`config.mk`:
```
export PLATFORM = asap7
export DESIGN_NAME = esm_dep_scoreboard
export DESIGN_NICKNAME = d
export VERILOG_FILES = /design/src/rtl/esm_pkg.sv /design/src/rtl/esm_prio_enc.sv /design/src/rtl/esm_dep_scoreboard.sv
export SDC_FILE = /design/constraint.sdc
export NUM_CORES = 1
export LEC_CHECK = 0
export ABC_CLOCK_PERIOD_IN_PS = 1440
export BUFFER_PORTS_ARGS = -buffer_cell BUFx2_ASAP7_75t_R
export CAP_MARGIN = 30
export CELL_PAD_IN_SITES_DETAIL_PLACEMENT = 0
export CELL_PAD_IN_SITES_GLOBAL_PLACEMENT = 1
export CORE_MARGIN = 1
export CORE_UTILIZATION = 51
export CORNER = WC
export CTS_CLUSTER_SIZE = 30
export DETAILED_ROUTE_END_ITERATION = 10
export PLACE_DENSITY = 0.86
export SETUP_SLACK_MARGIN = 40.0
export SYNTH_ARGS = -nofsm -noshare
export SYNTH_HDL_FRONTEND = slang
export SYNTH_SLANG_ARGS = --single-unit
```
`constraint.sdc`:
```
# times in ps, capacitances in fF
create_clock -name clk_i -period 1440 [get_ports clk_i]
set_clock_uncertainty 5 [all_clocks]
set_input_delay 288 -clock clk_i [delete_from_list [all_inputs] [get_ports clk_i]]
set_output_delay 288 -clock clk_i [all_outputs]
set_load 1 [all_outputs]
```
`src/rtl/esm_pkg.sv`:
```
// Shared definitions for the ESM dependency scoreboard: instruction field
// offsets, the per-entry state encoding and a one-hot helper.
package esm_pkg;

  localparam int RS1_LSB     = 15;
  localparam int RS2_LSB     = 20;
  localparam int RD_LSB      = 7;
  localparam int REG_FIELD_W = 5;
  localparam int MAX_BS      = 64;

  typedef enum logic [1:0] {
    FREE   = 2'd0,
    WAIT   = 2'd1,
    ISSUED = 2'd2
  } entry_state_e;

  // One-hot of a slot index, or all zeros when the source has no live producer.
  function automatic logic [MAX_BS-1:0] onehot_f(input int unsigned idx, input logic valid);
    onehot_f = '0;
    if (valid) onehot_f[idx[5:0]] = 1'b1;
  endfunction

endpackage

```
`src/rtl/esm_prio_enc.sv`:
```
// Lowest-index priority encoder; idx_o is 0 when nothing is requested.
module esm_prio_enc #(
  parameter  int W  = 16,
  localparam int IW = (W > 1) ? $clog2(W) : 1
) (
  input  logic [W-1:0]  req_i,
  output logic [IW-1:0] idx_o,
  output logic          valid_o
);

  always_comb begin
    idx_o   = '0;
    valid_o = |req_i;
    for (int i = W - 1; i >= 0; i--) begin
      if (req_i[i]) idx_o = IW'(i);
    end
  end

endmodule

```
`src/rtl/esm_dep_scoreboard.sv`:
```
// BS-entry instruction window with RAW dependency masks and lowest-index issue pick.
// Define ESM_WAW_TRACK_EN to also order writes to the same destination register.
module esm_dep_scoreboard
  import esm_pkg::*;
#(
  parameter  int XLEN   = 32,
  parameter  int REGNUM = 32,
  parameter  int BS     = 16,
  parameter  int NCMP   = 2,
  localparam int IW     = $clog2(BS),
  localparam int OW     = $clog2(BS + 1)
) (
  input  logic             clk_i,
  input  logic             rst_ni,
  input  logic             alloc_valid_i,
  output logic             alloc_ready_o,
  input  logic [XLEN-1:0]  alloc_instr_i,
  input  logic             alloc_rs2_en_i,
  input  logic             alloc_rd_en_i,
  output logic [IW-1:0]    alloc_idx_o,
  output logic [BS-1:0]    ready_index_o,
  output logic             issue_sel_valid_o,
  output logic [IW-1:0]    issue_sel_idx_o,
  input  logic             issue_en_i,
  input  logic [IW-1:0]    issue_idx_i,
  input  logic [NCMP-1:0]  cmpl_valid_i,
  input  logic [NCMP*IW-1:0] cmpl_idx_i,
  output logic [OW-1:0]    occupancy_o
);

  entry_state_e      state_q [BS];
  entry_state_e      state_d [BS];
  logic [BS-1:0]     dep_q [BS];
  logic [BS-1:0]     dep_d [BS];
  logic [IW-1:0]     wr_idx_q [REGNUM];
  logic [IW-1:0]     wr_idx_d [REGNUM];
  logic [REGNUM-1:0] wr_vld_q, wr_vld_d;

  logic [BS-1:0] free_vec, ready_vec, cmpl_vec, cmpl_eff, new_dep;
  logic [MAX_BS-1:0] oh_all;
  logic [OW-1:0] occ;
  logic          alloc_fire;
  logic [REG_FIELD_W-1:0] rs1, rs2, rd;

  assign rs1 = alloc_instr_i[RS1_LSB +: REG_FIELD_W];
  assign rs2 = alloc_rs2_en_i ? alloc_instr_i[RS2_LSB +: REG_FIELD_W] : '0;
  assign rd  = alloc_rd_en_i  ? alloc_instr_i[RD_LSB  +: REG_FIELD_W] : '0;

  always_comb begin
    free_vec  = '0;
    ready_vec = '0;
    occ       = '0;
    for (int i = 0; i < BS; i++) begin
      free_vec[i]  = (state_q[i] == FREE);
      ready_vec[i] = (state_q[i] == WAIT) && (dep_q[i] == '0);
      if (state_q[i] != FREE) occ = occ + OW'(1);
    end
  end

  esm_prio_enc #(.W(BS)) u_free_pick (
    .req_i(free_vec), .idx_o(alloc_idx_o), .valid_o(alloc_ready_o)
  );

  esm_prio_enc #(.W(BS)) u_issue_pick (
    .req_i(ready_vec), .idx_o(issue_sel_idx_o), .valid_o(issue_sel_valid_o)
  );

  assign ready_index_o = ready_vec;
  assign occupancy_o   = occ;
  assign alloc_fire    = alloc_valid_i & alloc_ready_o;

  // Only completions of issued slots take effect; duplicates collapse in the OR.
  always_comb begin
    cmpl_vec = '0;
    for (int p = 0; p < NCMP; p++) begin
      if (cmpl_valid_i[p]) cmpl_vec[cmpl_idx_i[p*IW +: IW]] = 1'b1;
    end
    cmpl_eff = '0;
    for (int i = 0; i < BS; i++) cmpl_eff[i] = cmpl_vec[i] && (state_q[i] == ISSUED);
  end

  always_comb begin
    oh_all = onehot_f(int'(wr_idx_q[rs1]), (rs1 != '0) && wr_vld_q[rs1])
           | onehot_f(int'(wr_idx_q[rs2]), (rs2 != '0) && wr_vld_q[rs2]);
`ifdef ESM_WAW_TRACK_EN
    oh_all = oh_all | onehot_f(int'(wr_idx_q[rd]), (rd != '0) && wr_vld_q[rd]);
`endif
    new_dep = oh_all[BS-1:0] & ~cmpl_eff;
  end

  always_comb begin
    for (int i = 0; i < BS; i++) begin
      state_d[i] = cmpl_eff[i] ? FREE : state_q[i];
      dep_d[i]   = dep_q[i] & ~cmpl_eff;
    end
    if (issue_en_i && ready_vec[issue_idx_i]) state_d[issue_idx_i] = ISSUED;
    if (alloc_fire) begin
      state_d[alloc_idx_o] = WAIT;
      dep_d[alloc_idx_o]   = new_dep;
    end
    for (int r = 0; r < REGNUM; r++) begin
      wr_idx_d[r] = wr_idx_q[r];
      wr_vld_d[r] = wr_vld_q[r] && !cmpl_eff[wr_idx_q[r]];
    end
    // A same-edge allocation rewriting the register wins over invalidation.
    if (alloc_fire && (rd != '0)) begin
      wr_idx_d[rd] = alloc_idx_o;
      wr_vld_d[rd] = 1'b1;
    end
  end

  always_ff @(posedge clk_i or negedge rst_ni) begin
    if (!rst_ni) begin
      for (int i = 0; i < BS; i++) begin
        state_q[i] <= FREE;
        dep_q[i]   <= '0;
      end
      for (int r = 0; r < REGNUM; r++) wr_idx_q[r] <= '0;
      wr_vld_q <= '0;
    end else begin
      state_q  <= state_d;
      dep_q    <= dep_d;
      wr_idx_q <= wr_idx_d;
      wr_vld_q <= wr_vld_d;
    end
  end

  logic unused_instr;
  assign unused_instr = ^{alloc_instr_i[XLEN-1:RS2_LSB+REG_FIELD_W],
                          alloc_instr_i[RS1_LSB-1:RD_LSB+REG_FIELD_W],
                          alloc_instr_i[RD_LSB-1:0]};

  if (BS < MAX_BS) begin : g_oh_sink
    logic unused_oh;
    assign unused_oh = ^oh_all[MAX_BS-1:BS];
  end

endmodule

```
-- After elaboration in Yosys (flattened, before gate mapping)
Index checks and enable logic that the tools add are counted.
- latch bits: 0
- input bits: 52
- word-level logic and storage cells: 529
- bits in registers: 448
- memories kept: 0
- ROM bits: 0
- output and inout port bits: 31
- bits in writable memories: 0
- equality and inequality tests: 32
- mux-type cells: 170
- multiply operators: 0
- add/sub/neg operators: 15
- shifts and indexed selects: 0
- order comparisons: 53
- divide/modulo/power cells: 0
- reduce and logical (&&, ||, !) cells: 161
- bitwise logic cells: 33
- operators with widths (kind ; number):
    AND 16 bit ; 19
    bitwise mux 256 bit ; 1
    logical NOT 16 bit ; 16
    two-way mux 256 bit ; 1
    < comparator 4 x 5 -> 1 bit (second input constant) ; 35
    two-way mux 4 bit ; 37
    binary-select mux 1 bit (select 4 bit) ; 33
    bitwise mux 128 bit ; 1
    two-way mux 32 bit ; 3
    two-way mux 5 bit ; 17
    two-way mux 16 bit ; 5
    logical AND 1 bit ; 76
    adder 5 x 1 -> 5 bit (second input constant) ; 15
    demux 16 bit (select 4 bit) ; 1
    OR 16 bit ; 4
    inverter 16 bit ; 3
    two-way mux 1 bit ; 41
    binary-select mux 4 bit (select 5 bit) ; 2
    two-way mux 2 bit ; 18
    == test 2 x 1 -> 1 bit (second input constant) ; 16
    == test 2 bit (second input constant) ; 16
    logical NOT 1 bit ; 32
    logical NOT 2 bit ; 16
    OR 32 bit ; 1
    19 further kinds ; 55

-- Depth between registers and ports, before layout
Gate-level depths: netlist of the first run.
- word-level depth: 32
- gate-level depth with buffers: 17
- mapped depth without buffers: 15

-- Modules after synthesis
A second synthesis of the first run with hierarchy kept.
- cells, all modules: 3720
- area total of the unflattened synthesis: 470.832 µm²
- modules (own cells, without submodules) (module ; times used ; cells an instance ; area each (µm²) ; sequential area each (µm²)):
    esm_dep_scoreboard ; 1 ; 3648 ; 464.738 ; 168.312
    esm_prio_enc ; 2 ; 36 ; 3.047 ; 0.000

-- Worst setup path before layout of the first run
OpenSTA, ideal clock, no wires.
- kind: flip-flop to output port
- from: register state_q[30] (netlist bit)
- to: output occupancy_o[3]
- stages on the path, launching flop included: 18
- required time: 1147.0 ps
- path buffers: 2
- arrival time: 1024.6 ps
- slack: 122.4 ps
- cells stage by stage: DFFASRHQNx1 -> BUFx6f -> NAND2x1 -> BUFx2 -> XNOR2x2 -> XNOR2x2 -> FAx1 -> XNOR2x1 -> XNOR2x2 -> XNOR2x1 -> XNOR2x2 -> XNOR2x2 -> FAx1 -> NAND2x1 -> INVx1 -> NAND2x2 -> MAJx2 -> AOI21x1
- word-level cells in the longest chain between the ends: 32
- RTL lines (item ; line ; RTL):
    start, declared ; esm_dep_scoreboard.sv:31 ; entry_state_e state_q [BS];
    start signal, assigned ; esm_dep_scoreboard.sv:121 ; state_q <= state_d;
    nonzero test 2 bit (*) ; esm_dep_scoreboard.sv:56 ; if (state_q[i] != FREE) occ = occ + OW'(1);
    two-way mux 1 bit (*) ; esm_dep_scoreboard.sv:56 ;
    adder 5 x 1 -> 5 bit ; esm_dep_scoreboard.sv:56 ;
    two-way mux 5 bit (*) ; esm_dep_scoreboard.sv:56 ;
    adder 5 x 1 -> 5 bit ; esm_dep_scoreboard.sv:56 ;
    two-way mux 5 bit (*) ; esm_dep_scoreboard.sv:56 ;
    adder 5 x 1 -> 5 bit ; esm_dep_scoreboard.sv:56 ;
    two-way mux 5 bit (*) ; esm_dep_scoreboard.sv:56 ;
    [... 16 more ...] ; n/a ;
    adder 5 x 1 -> 5 bit ; esm_dep_scoreboard.sv:56 ;
    two-way mux 5 bit (*) ; esm_dep_scoreboard.sv:56 ;
    adder 5 x 1 -> 5 bit ; esm_dep_scoreboard.sv:56 ;
    two-way mux 5 bit (*) ; esm_dep_scoreboard.sv:56 ;
    adder 5 x 1 -> 5 bit ; esm_dep_scoreboard.sv:56 ;
    two-way mux 5 bit (*) ; esm_dep_scoreboard.sv:56 ;
    adder 5 x 1 -> 5 bit ; esm_dep_scoreboard.sv:56 ;
    two-way mux 5 bit (*) ; esm_dep_scoreboard.sv:56 ;
    end, declared ; esm_dep_scoreboard.sv:28 ; output logic [OW-1:0] occupancy_o
Every way passes the cells marked *; elsewhere a longest branch is shown, timed or not.

-- Worst setup path after layout of the first run
- from: register state_q[25] (netlist bit)
- to: output occupancy_o[3]
- word-level cells in the longest chain between the ends: 26
- RTL lines (item ; line):
    nonzero test 2 bit (*) ; esm_dep_scoreboard.sv:56
    two-way mux 5 bit (*) ; esm_dep_scoreboard.sv:56
    adder 5 x 1 -> 5 bit ; esm_dep_scoreboard.sv:56
    two-way mux 5 bit (*) ; esm_dep_scoreboard.sv:56
    adder 5 x 1 -> 5 bit ; esm_dep_scoreboard.sv:56
    two-way mux 5 bit (*) ; esm_dep_scoreboard.sv:56
    adder 5 x 1 -> 5 bit ; esm_dep_scoreboard.sv:56
    two-way mux 5 bit (*) ; esm_dep_scoreboard.sv:56
    [... 10 more ...] ; n/a
    adder 5 x 1 -> 5 bit ; esm_dep_scoreboard.sv:56
    two-way mux 5 bit (*) ; esm_dep_scoreboard.sv:56
    adder 5 x 1 -> 5 bit ; esm_dep_scoreboard.sv:56
    two-way mux 5 bit (*) ; esm_dep_scoreboard.sv:56
    adder 5 x 1 -> 5 bit ; esm_dep_scoreboard.sv:56
    two-way mux 5 bit (*) ; esm_dep_scoreboard.sv:56
    adder 5 x 1 -> 5 bit ; esm_dep_scoreboard.sv:56
    two-way mux 5 bit (*) ; esm_dep_scoreboard.sv:56
Marked as above.

==> results of run 1 <==
## critical path: stages, from the launching register on
cell and delay, ps:
DFFASRHQNx1_ASAP7_75t_R 93, AND2x2_ASAP7_75t_R 50, XNOR2x2_ASAP7_75t_R 49, XNOR2x2_ASAP7_75t_R 56, FAx1_ASAP7_75t_R 70, BUFx3_ASAP7_75t_R 40
XNOR2x1_ASAP7_75t_R 37, XNOR2x2_ASAP7_75t_R 67, XNOR2x1_ASAP7_75t_R 49, XNOR2x2_ASAP7_75t_R 64, XNOR2x2_ASAP7_75t_R 53, FAx1_ASAP7_75t_R 98
NAND2x1_ASAP7_75t_R 41, INVx1_ASAP7_75t_R 28, NAND2x2_ASAP7_75t_R 28, MAJx2_ASAP7_75t_R 43, AOI21x1_ASAP7_75t_R 16, BUFx2_ASAP7_75t_R 34
## power groups by stage
stage | Clock (uW) | Combinational, uW | Sequential (uW)
4_1_cts | 232 | 60.7 | 226
6_report | 232 | 62.5 | 226
3_5_place_dp | 0 | 60.5 | 231
3_3_place_gp | 0 | 60.3 | 231
5_1_grt | 241 | 64.4 | 226
2_1_floorplan | 0 | 49.7 | 231
## layer usage
layer	global-route usage [%]	part of all wire, %
M6	0	0.021
M2	36.0	31
M7	0	0
M5	3.05	3.4
M3	32.9	50
M4	4.59	16
## registers in the layout, summed over array words and instances (netlist names)
name,count
dep_q,256
wr_idx_q,124
state_q,32
wr_vld_q,32
## through the flow
stage	total power (uW)	hold slack, ps	area (sq um)	instances
2_1_floorplan	281	82.0	486	4106
3_5_place_dp	292	91.6	472	4087
6_report	521	91.9	484	4143
3_3_place_gp	291	91.1	472	4087
4_1_cts	519	92.2	484	4141
5_1_grt	532	94.3	484	4143
## timing repair
item,CTS,global route
pin swaps,2,3
endpoints found under the setup margin,4,2
setup buffers,4,2
resized for setup,0,0
## final cells by class
class	count	area, sq um
Clock buffer	40	10.4
Clock inverter	10	1.24
Fill cell	5003	421
Inverter	255	11.2
Multi-Input combinational cell	2517	253
Sequential cell	444	168
Tap cell	278	8.11
Tie cell	444	19.4
Timing Repair Buffer	155	12.0
## how the worst min path moves through the flow
| stage | start | cells after the start | endpoint | slack (ps) |
|---|---|---|---|---|
| floorplan | wr_vld_q[18] | 1 | wr_vld_q[18] | 82 |
| global placement | dep_q[110] | 2 | dep_q[110] | 91 |
| detailed placement | dep_q[129] | 2 | dep_q[129] | 92 |
| CTS | dep_q[129] | 2 | dep_q[129] | 92 |
| global route | dep_q[65] | 2 | dep_q[65] | 94 |
| finish | dep_q[14] | 2 | dep_q[14] | 92 |
## placed cells by master (no fill, tap or decap), drive strengths merged, types with 21 or more instances in the layout
master     count
AND2         104
AND3         129
AND4          83
AND5          36
AO21         334
AO22          22
AO221         21
AO32          33
BUF          195
DFFASRHQN    444
INV          264
NAND2        397
NOR2          82
OA21         110
OA211        469
OAI21        155
OR3          415
TIEHI        444
XNOR2         22
## logic make-up after synthesis
group / after synthesis
AO/OA/AOI/OAI: 1200
XOR/XNOR: 24
adder cells (fa/ha/maj): 6
buffers and inverters: 701
flip-flops: 444
other: 1
AND/OR/NAND/NOR: 1287
==> impl_results.rst, run 1 <==
.. list-table::
   :header-rows: 1

   * - Metric
     - Value
   * - Outcome
     - finished, final reports clean
   * - Worst slew margin relative to its limit
     - 12.6%
   * - Total negative slack
     - 0 ps
   * - Share of the core filled with cells in the final layout
     - 53.5%
   * - Synth Instances
     - 3663
   * - Floorplan Core Area
     - 905 sq um
   * - Crit path kind
     - flop to output pin
   * - List of most frequent post-synthesis cells
     - 469 x OA211x2_ASAP7_75t_R, 444 x DFFASRHQNx1_ASAP7_75t_R, 414 x OR3x1_ASAP7_75t_R
   * - Routed wire length on M3
     - 7040 um
   * - Insertion delay to the later sink of the worst-skew pair
     - 158 ps
   * - Adder-cell share of the synthesized area
     - 0.200%
   * - Share of the synthesized area in compound gates (AO/OA/AOI/OAI)
     - between 20 and 30%
   * - DRC violations left
     - 0
   * - Buffer levels on the longest clock path
     - 3
   * - Number of hold buffers added after CTS
     - 0
   * - Dominant combinational cell family by area after synthesis
     - compound AO/OA/AOI/OAI gates
   * - Slew Limit Fails
     - 0
   * - TritonCTS sink count
     - 444
   * - Top_reg_cell synth
     - DFFASRHQNx1_ASAP7_75t_R
   * - Min cycle time layout
     - about 1400 ps
   * - M4 Routed Length
     - 2210 um
   * - Max-cap viol count
     - 0
   * - Total number of yosys warnings
     - 1
   * - Cell with the most instances after synthesis
     - OA211x2_ASAP7_75t_R
   * - Timing startpoint of the critical path
     - state_q[25]
   * - CTS tree
     - built
   * - Syn Std Cell Area
     - 467 sq um
   * - Peak supply drop
     - 0.000938 V
   * - Via-to-Cell Ratio
     - 9.41
   * - Number of detailed-routing iterations run before antenna repair
     - 5
   * - Leak
     - 5.57 uW
   * - Number of flip-flops and latches in the synthesized netlist
     - approximately 440
   * - Data arrival, critical path
     - 1074 ps
   * - Count of pins on the block boundary
     - 83
   * - Mapped Avg Cell Area
     - 0.127 sq um
   * - Critical path capture point
     - occupancy_o[3]
   * - Critical path data required time
     - 1147 ps
   * - Post-route worst setup slack
     - around 73 ps
   * - Die Height
     - 32.3 um
   * - M2 Wirelength
     - 4430 um
   * - Ys async rst share
     - 100%
   * - Width of the die
     - 32.3 um
   * - Tightest Pin Transition
     - between 200 and 300 ps
   * - Internal power of the cells
     - around 360 uW
   * - Final Routed Wirelength
     - 14200 um
   * - Switching power share of the total
     - 29.0%
   * - Total routing usage reported by global routing
     - 15.7%
   * - CTS clk-pin slew, worst paths
     - 26 ps
   * - Number of distinct standard cells referenced by the synthesized netlist
     - 50
   * - Register-to-Register Setup Slack
     - 509 ps
   * - Power per cell area
     - 1080 nW/um^2
   * - Effective utilization at floorplan
     - between 50% and 60%
   * - Diodes inserted
     - 0
   * - Number of design-rule violations left by the first detailed-router iteration
     - 1440
   * - Maximum net fanout on the critical path
     - 8
   * - Worst reg2reg path endpoint
     - dep_q[20]
   * - Final count of hold timing violations
     - 0
   * - Cell types occupying the most area after synthesis
     - DFFASRHQNx1_ASAP7_75t_R 36%, OA211x2_ASAP7_75t_R 12%, OR3x1_ASAP7_75t_R 7.8%
   * - Gp weighted congestion
     - 0.638
   * - Root buffer selected by CTS
     - BUFx8_ASAP7_75t_R
   * - Count of input and output buffers
     - 65
   * - Launching point of the worst reg2reg path
     - state_q[13]
   * - Peak clock frequency supported by timing
     - 732 MHz
   * - Routed length per placed instance
     - between 3 and 4 um
   * - Final-stage net count
     - 3898
   * - Worst Setup Slack post-DPL
     - 100 ps
   * - # setup viols final
     - 0
   * - Grt total ovfl
     - 0
   * - Worst Setup End Kind
     - output pin
   * - Net Sw Power
     - ~150 uW
   * - Library cell occupying the most area in the post-synthesis netlist
     - DFFASRHQNx1_ASAP7_75t_R
   * - Die area
     - around 1000 sq um
   * - Via count of the first global-routing pass
     - 31551
   * - Post-synthesis share of cell area spent on and, or, nand and nor gates
     - approximately 25%
   * - Share of the cycle needed by the critical path after routing
     - between 90% and 100%
   * - Part of the total power dissipated in the clock network
     - 44.6%
   * - Via count
     - 38994
   * - CTS buffer count
     - 27
   * - DP HPWL
     - between 9000 and 10000 um
   * - H-tree Lvls
     - 1
   * - Signed area change from the synthesized netlist to the final layout
     - 3.65%
   * - Pin count of the biggest net entering global routing
     - 79
   * - Share of the yosys chip area belonging to registers
     - 36.1%
   * - Crit path launch type
     - flop
   * - Wire length of the first global-routing pass
     - 20000 um
   * - Unrepaired setup endpoints after global routing
     - false
   * - Core Rows
     - 111
   * - Share of final-layout standard cells stronger than drive strength 1
     - 25.1%
   * - Hold Path Class
     - flop to flop
   * - Xor and xnor area share after synthesis
     - 0.834%
   * - Relative contribution of combinational cells to total power
     - 12.0%
   * - Sequential fraction of design power
     - 43.4%
   * - Count of nets left with antenna violations after detail routing
     - 0
   * - Length in cells of the worst reg-to-reg path
     - 10
   * - Area share of the largest cell type after synthesis
     - 36.1%
(Power assumes the default switching activity.)
==> inputs of run 2 (changes only) <==
--- a/constraint.sdc
+++ b/constraint.sdc
@@ -4,3 +4,3 @@
 set_input_delay 288 -clock clk_i [delete_from_list [all_inputs] [get_ports clk_i]]
 set_output_delay 288 -clock clk_i [all_outputs]
-set_load 1 [all_outputs]
+set_load 5 [all_outputs]
==> impl_results.rst, run 2 (same netlist as run 1, synthesis figures left out) <==
.. list-table::
   :header-rows: 1

   * - Metric
     - Value
   * - Worst Hold Depth
     - 2
   * - Slew Limit Fails
     - 0
   * - Insertion delay to the later sink of the worst-skew pair
     - 159 ps
   * - Register-to-Register Setup Slack
     - 504 ps
   * - Count of nets left with antenna violations after detail routing
     - 0
   * - Data arrival, critical path
     - 1077 ps
   * - Maximum net fanout on the critical path
     - 5
   * - CTS buffer count
     - 28
   * - Core Rows
     - 111
   * - Count of pins on the block boundary
     - 83
   * - Share of the cycle needed by the critical path after routing
     - between 90% and 100%
   * - Flip-flop count of the largest register after layout
     - ~260
   * - Final Routed Wirelength
     - 14100 um
   * - CTS clk-pin slew, worst paths
     - 25 ps
   * - Effective utilization at floorplan
     - 51.6%
   * - Share of the core filled with cells in the final layout
     - 53.6%
   * - Length in cells of the worst reg-to-reg path
     - 10
   * - Width of the die
     - about 32 um
   * - Worst slew margin relative to its limit
     - 7.83%
   * - Total Power
     - 525 uW
   * - Die Height
     - about 32 um
   * - Top reg by flops
     - dep_q
   * - # setup viols final
     - 0
   * - Peak clock frequency supported by timing
     - 730 MHz
   * - TritonCTS sink count
     - 444
   * - Final-stage net count
     - 3899
   * - Worst path top cell family by delay
     - compound AO/OA/AOI/OAI gates
   * - Placed Instance Area
     - 472 sq um
   * - DRC violations left
     - 0
   * - Wire length of the first global-routing pass
     - 19900 um
   * - Number of design-rule violations left by the first detailed-router iteration
     - 1512
   * - Die area
     - 1040 sq um
   * - Diodes inserted
     - 0
   * - Share of final-layout standard cells stronger than drive strength 1
     - 25.1%
   * - Sequential cell area in the final layout
     - 168 sq um
   * - Outcome
     - finished, final reports clean
   * - CP peak stage delay
     - 99 ps
   * - H-tree Lvls
     - 1
   * - Crit path launch type
     - flop
   * - Gp weighted congestion
     - about 0.64
   * - Number of buffers and inverters on the critical path
     - 3
   * - Area of the multi-input gates
     - about 250 sq um
   * - Launching point of the worst reg2reg path
     - state_q[13]
   * - Most common cell after layout, fill and taps aside
     - OA211x2_ASAP7_75t_R
   * - Unrepaired setup endpoints after global routing
     - false
   * - Signed area change from the synthesized netlist to the final layout
     - 3.82%
   * - Grt total ovfl
     - 0
   * - Power per cell area
     - 1080 nW/um^2
   * - Via count of the first global-routing pass
     - 31309
   * - Final count of hold timing violations
     - 0
   * - Number of detailed-routing iterations run before antenna repair
     - 5
   * - Leak
     - approximately 5.6 uW
   * - Floorplan Core Area
     - between 900 and 1000 sq um
   * - Commonest cells after routing, fill and taps aside
     - 469 x OA211x2_ASAP7_75t_R, 444 x DFFASRHQNx1_ASAP7_75t_R, 444 x TIEHIx1_ASAP7_75t_R, 414 x OR3x1_ASAP7_75t_R, 394 x NAND2x1_ASAP7_75t_R
   * - Cell at the slowest stage of the critical path
     - DFFASRHQNx1_ASAP7_75t_R
   * - Total negative slack
     - 0 ps
   * - Worst reg2reg path endpoint
     - dep_q[28]
   * - WHS
     - 92.3 ps
   * - Hold Path Class
     - flop to flop
   * - Total routing usage reported by global routing
     - roughly 16%
   * - Min cycle time layout
     - 1370 ps
   * - Via count
     - 38767
   * - Via-to-Cell Ratio
     - around 9.4
   * - Worst Setup End Kind
     - output pin
   * - Count of input and output buffers
     - 65
   * - Worst hold path endpoint
     - dep_q[206]
   * - Tightest Pin Transition
     - 295 ps
   * - DP HPWL
     - 9270 um
   * - Cell-by-cell listing of the critical path
     - AND2x4 > XNOR2x2 > XNOR2x2 > FAx1 > BUFx3 > BUFx2 > OA21x2 > OA211x2 > OR4x1 > OR4x1 > OA221x2 > AO221x1 > OA21x2 > XNOR2x1 > XOR2x2 > BUFx3
   * - Peak supply drop
     - around 0.0008 V
   * - Pin count of the biggest net entering global routing
     - 81
   * - Max-cap viol count
     - 0
   * - Layout filler cell count
     - around 5000
   * - Crit path kind
     - flop to output pin
   * - Non-Filler Cell Area, Final
     - 485 sq um
   * - Hold Path Origin
     - dep_q[206]
   * - CTS tree
     - built
   * - Regs by FF count
     - dep_q (256), wr_idx_q (124)
   * - Buffer levels on the longest clock path
     - 3
   * - Root buffer selected by CTS
     - BUFx8_ASAP7_75t_R
   * - Routed length per placed instance
     - 3.41 um
   * - Critical path data required time
     - between 1000 and 1500 ps
[run 2: cell count changes in the layout (fill, tap and decap cells not counted), sizes merged]
cell and change:
INV +2, CKINVDC +1, BUF -1
[run 2: area by class of cell]
| type | count | area share [%] |
|---|---|---|
| Tie cell | 444 | 4.01 |
| Clock inverter | 13 | 0.382 |
| Sequential cell | 444 | 34.7 |
| Multi-Input combinational cell | 2517 | 52.3 |
| Inverter | 255 | 2.31 |
| Tap cell | 278 | 1.67 |
| Timing Repair Buffer | 155 | 2.49 |
| Clock buffer | 39 | 2.14 |
[run 2: stage by stage]
stage	setup WS, ps	std cells
6_report	70.2	4145
5_1_grt	36.1	4145
4_1_cts	51.6	4140
3_5_place_dp	93.4	4084
3_3_place_gp	98.7	4084
2_1_floorplan	103	4106
[run 2: worst max-delay path by stage]
stage                      startpoint              to  slack [ps]  cells after the start
final                     state_q[24]  occupancy_o[2]          70                     16
after global routing      state_q[24]  occupancy_o[3]          36                     17
after CTS                 state_q[29]  occupancy_o[3]          52                     17
after detailed placement  state_q[29]  occupancy_o[3]          93                     16
after global placement    state_q[25]  occupancy_o[3]          99                     16
after floorplan           state_q[30]  occupancy_o[3]         103                     17
[run 2: tightest hold or removal path, cell delays in order (launching register included)]
cell and delay, ps:
DFFASRHQNx1_ASAP7_75t_R 81, OR3x1_ASAP7_75t_R 28, OAI21x1_ASAP7_75t_R 12
[run 2: report_power, final]
| group | total [uW] | switching [uW] | internal, uW |
|---|---|---|---|
| registers | 226 | 2.22 | 223 |
| clock network | 236 | 111 | 125 |
| logic | 62.4 | 39.5 | 18.8 |
[run 2: routing by layer]
metal | wire, um | global-route usage, %
M2 | 4400 | 36.4
M3 | 7030 | 32.7
M4 | 2190 | 3.95
M5 | 529 | 3.61
M6 | 0 | 0
M7 | 0 | 0
[run 2: repair_timing]
item                                    4_1_cts  5_1_grt
cloned                                        0        0
endpoints found under the setup margin        4        2
setup buffers                                 4        5
pin swaps                                     2        5
gates resized for setup                       0        4
hold buffers                                  0        0
==> inputs of run 3 (changes only) <==
ABC_CLOCK_PERIOD_IN_PS = 1130   (was 1440)
CORE_UTILIZATION = 46   (was 51)
CTS_CLUSTER_DIAMETER = 40   (was unset)
GPL_TIMING_DRIVEN = 0   (was unset)
PLACE_DENSITY = 0.82   (was 0.86)
clock period = 1130 ps   (was 1440 ps; I/O delays follow)
==> impl_results.rst, run 3 (same netlist as run 1, synthesis figures left out) <==
.. list-table::
   :header-rows: 1

   * - Metric
     - Value
   * - Outcome
     - finished, violations left
   * - Violations in the final reports
     - negative setup slack
   * - Wire length of the first global-routing pass
     - between 20000 and 25000 um
   * - Highest routed metal layer
     - M7
   * - Data arrival, critical path
     - 1072 ps
   * - Core Rows
     - roughly 120
   * - Tightest Pin Transition
     - 181 ps
   * - Crit path kind
     - flop to output pin
   * - Worst Setup End Kind
     - output pin
   * - Final Routed Wirelength
     - 17200 um
   * - H-tree Lvls
     - 1
   * - Total negative slack
     - -597 ps
   * - Die area
     - 1150 sq um
   * - CTS clk-pin slew, worst paths
     - ~34 ps
   * - Count of nets left with antenna violations after detail routing
     - 0
   * - Number of detailed-routing iterations run before antenna repair
     - 5
   * - Routed wire length on M3
     - 8480 um
   * - Signed area change from the synthesized netlist to the final layout
     - 9.57%
   * - Top reg by flops
     - dep_q
   * - Peak supply drop
     - 0.000899 V
   * - Via count
     - 41839
   * - Power per cell area
     - 1130 nW/um^2
   * - Max-cap viol count
     - 0
   * - Insertion delay to the later sink of the worst-skew pair
     - around 140 ps
   * - Regs by FF count
     - dep_q (256), wr_idx_q (124)
   * - Routed length per placed instance
     - 3.80 um
   * - Commonest cells after routing, fill and taps aside
     - 469 x OA211x2_ASAP7_75t_R, 451 x BUFx2_ASAP7_75t_R, 444 x DFFASRHQNx1_ASAP7_75t_R, 444 x TIEHIx1_ASAP7_75t_R, 414 x OR3x1_ASAP7_75t_R
   * - Root buffer selected by CTS
     - BUFx8_ASAP7_75t_R
   * - Length in cells of the worst reg-to-reg path
     - 11
   * - Flip-flop count of the largest register after layout
     - 256
   * - Min cycle time layout
     - about 1300 ps
   * - DP HPWL
     - 12400 um
   * - Via-to-Cell Ratio
     - 9.26
   * - Maximum net fanout on the critical path
     - 7
   * - Share of the cycle needed by the critical path after routing
     - 115%
   * - Width of the die
     - 33.9 um
   * - Via count of the first global-routing pass
     - 33717
   * - Leak
     - 6.23 uW
   * - TritonCTS sink count
     - 444
   * - Crit path launch type
     - flop
   * - Grt total ovfl
     - 0
   * - Effective utilization at floorplan
     - 46.5%
   * - Floorplan Core Area
     - approximately 1000 sq um
   * - Slew Limit Fails
     - 0
   * - Worst slew margin relative to its limit
     - 43.6%
   * - Post-route worst setup slack
     - -173 ps
   * - M2 Wirelength
     - 5230 um
   * - Count of input and output buffers
     - 56
   * - Critical path data required time
     - 899 ps
   * - Final-stage net count
     - 4277
   * - DRC violations left
     - 0
   * - M4 Routed Length
     - 2530 um
   * - Pin count of the biggest net entering global routing
     - around 70
   * - Die Height
     - around 34 um
   * - Final count of hold timing violations
     - 0
   * - Share of final-layout standard cells stronger than drive strength 1
     - about a third
   * - Number of design-rule violations left by the first detailed-router iteration
     - 1509
   * - Total Power
     - slightly below 600 uW
   * - Worst Setup Slack post-DPL
     - -211 ps
   * - Unrepaired setup endpoints after global routing
     - true
   * - Hold Path Class
     - input pin to async pin
   * - CTS buffer count
     - 18
   * - Peak clock frequency supported by timing
     - ~770 MHz
   * - Count of pins on the block boundary
     - between 80 and 90
   * - Buffer levels on the longest clock path
     - 3
   * - Most common cell after layout, fill and taps aside
     - OA211x2_ASAP7_75t_R
   * - Gp weighted congestion
     - 0.691
   * - Diodes inserted
     - 0
   * - # setup viols final
     - 4
   * - Total routing usage reported by global routing
     - 17.1%
   * - CTS tree
     - built
run 3: changes by cell type in the layout (fill, tap and decap cells not counted), moves of 3 or more:
cell / change
BUFx10_ASAP7_75t_R: -4
BUFx2_ASAP7_75t_R: +317
BUFx6f_ASAP7_75t_R: +10
BUFx16f_ASAP7_75t_R: -10
BUFx5_ASAP7_75t_R: -3
BUFx4f_ASAP7_75t_R: +7
BUFx24_ASAP7_75t_R: +8
BUFx8_ASAP7_75t_R: -5
INVx3_ASAP7_75t_R: -6
BUFx3_ASAP7_75t_R: +47
run 3: per-stage QoR:
| stage | hold slack, ps | util [%] | instances | instance area [sq um] |
|---|---|---|---|---|
| after floorplan | 82.0 | - | 4106 | 486 |
| after global placement | 90.9 | 49.7 | 4455 | 499 |
| after detailed placement | 91.4 | 50.0 | 4463 | 503 |
| after CTS | 74.3 | 50.8 | 4503 | 510 |
| after global routing | 72.8 | 50.9 | 4516 | 511 |
| final | 76.7 | 50.9 | 4516 | 511 |
run 3: worst paths after layout:
path                         startpoint             end  slack [ps]
setup / recovery            state_q[31]  occupancy_o[2]        -173
hold / removal                   rst_ni    wr_idx_q[79]          77
setup reg to reg           wr_idx_q[45]      dep_q[141]         267
hold reg to reg               dep_q[30]       dep_q[30]          92
max in group asynchronous        rst_ni       dep_q[11]         616
min in group clk_i            dep_q[30]       dep_q[30]          92
run 3: final cells by class:
cell class	count	area, sq um
fill	5563	493
tap	293	8.54
clock inverter	2	0.481
multi-input combinational	2517	253
timing repair buffer	97	10.5
buffer	446	34.4
tie	444	19.4
inverter	255	11.2
clock buffer	18	5.34
sequential	444	168
run 3: report_power, final:
part | leakage [uW] | switching (uW) | total, uW | internal, uW
logic | 4.93 | 55.4 | 91.2 | 30.9
registers | 1.18 | 2.81 | 287 | 283
clock network | 0.122 | 120 | 201 | 80.7
total | 6.23 | 179 | 579 | 394
run 3: timing repair:
action / CTS / global route
setup buffers: 20 / 13
pin swaps: 17 / 7
setup endpoints to repair: 4 / 5
hold buffers: 0 / 0
resized for setup: 21 / 5
run 3: critical path: stages (launching register included):
cell,delay (ps)
DFFASRHQNx1_ASAP7_75t_R,97
BUFx6f_ASAP7_75t_R,40
NAND2x2_ASAP7_75t_R,22
BUFx6f_ASAP7_75t_R,27
XNOR2x2_ASAP7_75t_R,51
XNOR2x2_ASAP7_75t_R,44
FAx1_ASAP7_75t_R,76
BUFx3_ASAP7_75t_R,41
BUFx6f_ASAP7_75t_R,27
OA21x2_ASAP7_75t_R,36
OA211x2_ASAP7_75t_R,53
OR4x1_ASAP7_75t_R,76
OR4x1_ASAP7_75t_R,77
OA221x2_ASAP7_75t_R,47
AO221x1_ASAP7_75t_R,48
OA21x2_ASAP7_75t_R,44
XNOR2x1_ASAP7_75t_R,40
XOR2x2_ASAP7_75t_R,57
BUFx6f_ASAP7_75t_R,29
run 3: metal layers:
layer,track usage [%],up-vias
M1,-,13687
M2,36.9,23281
M3,35.9,4287
M4,5.53,535
M5,4.94,39
M6,0.0856,10
M7,0.290,-
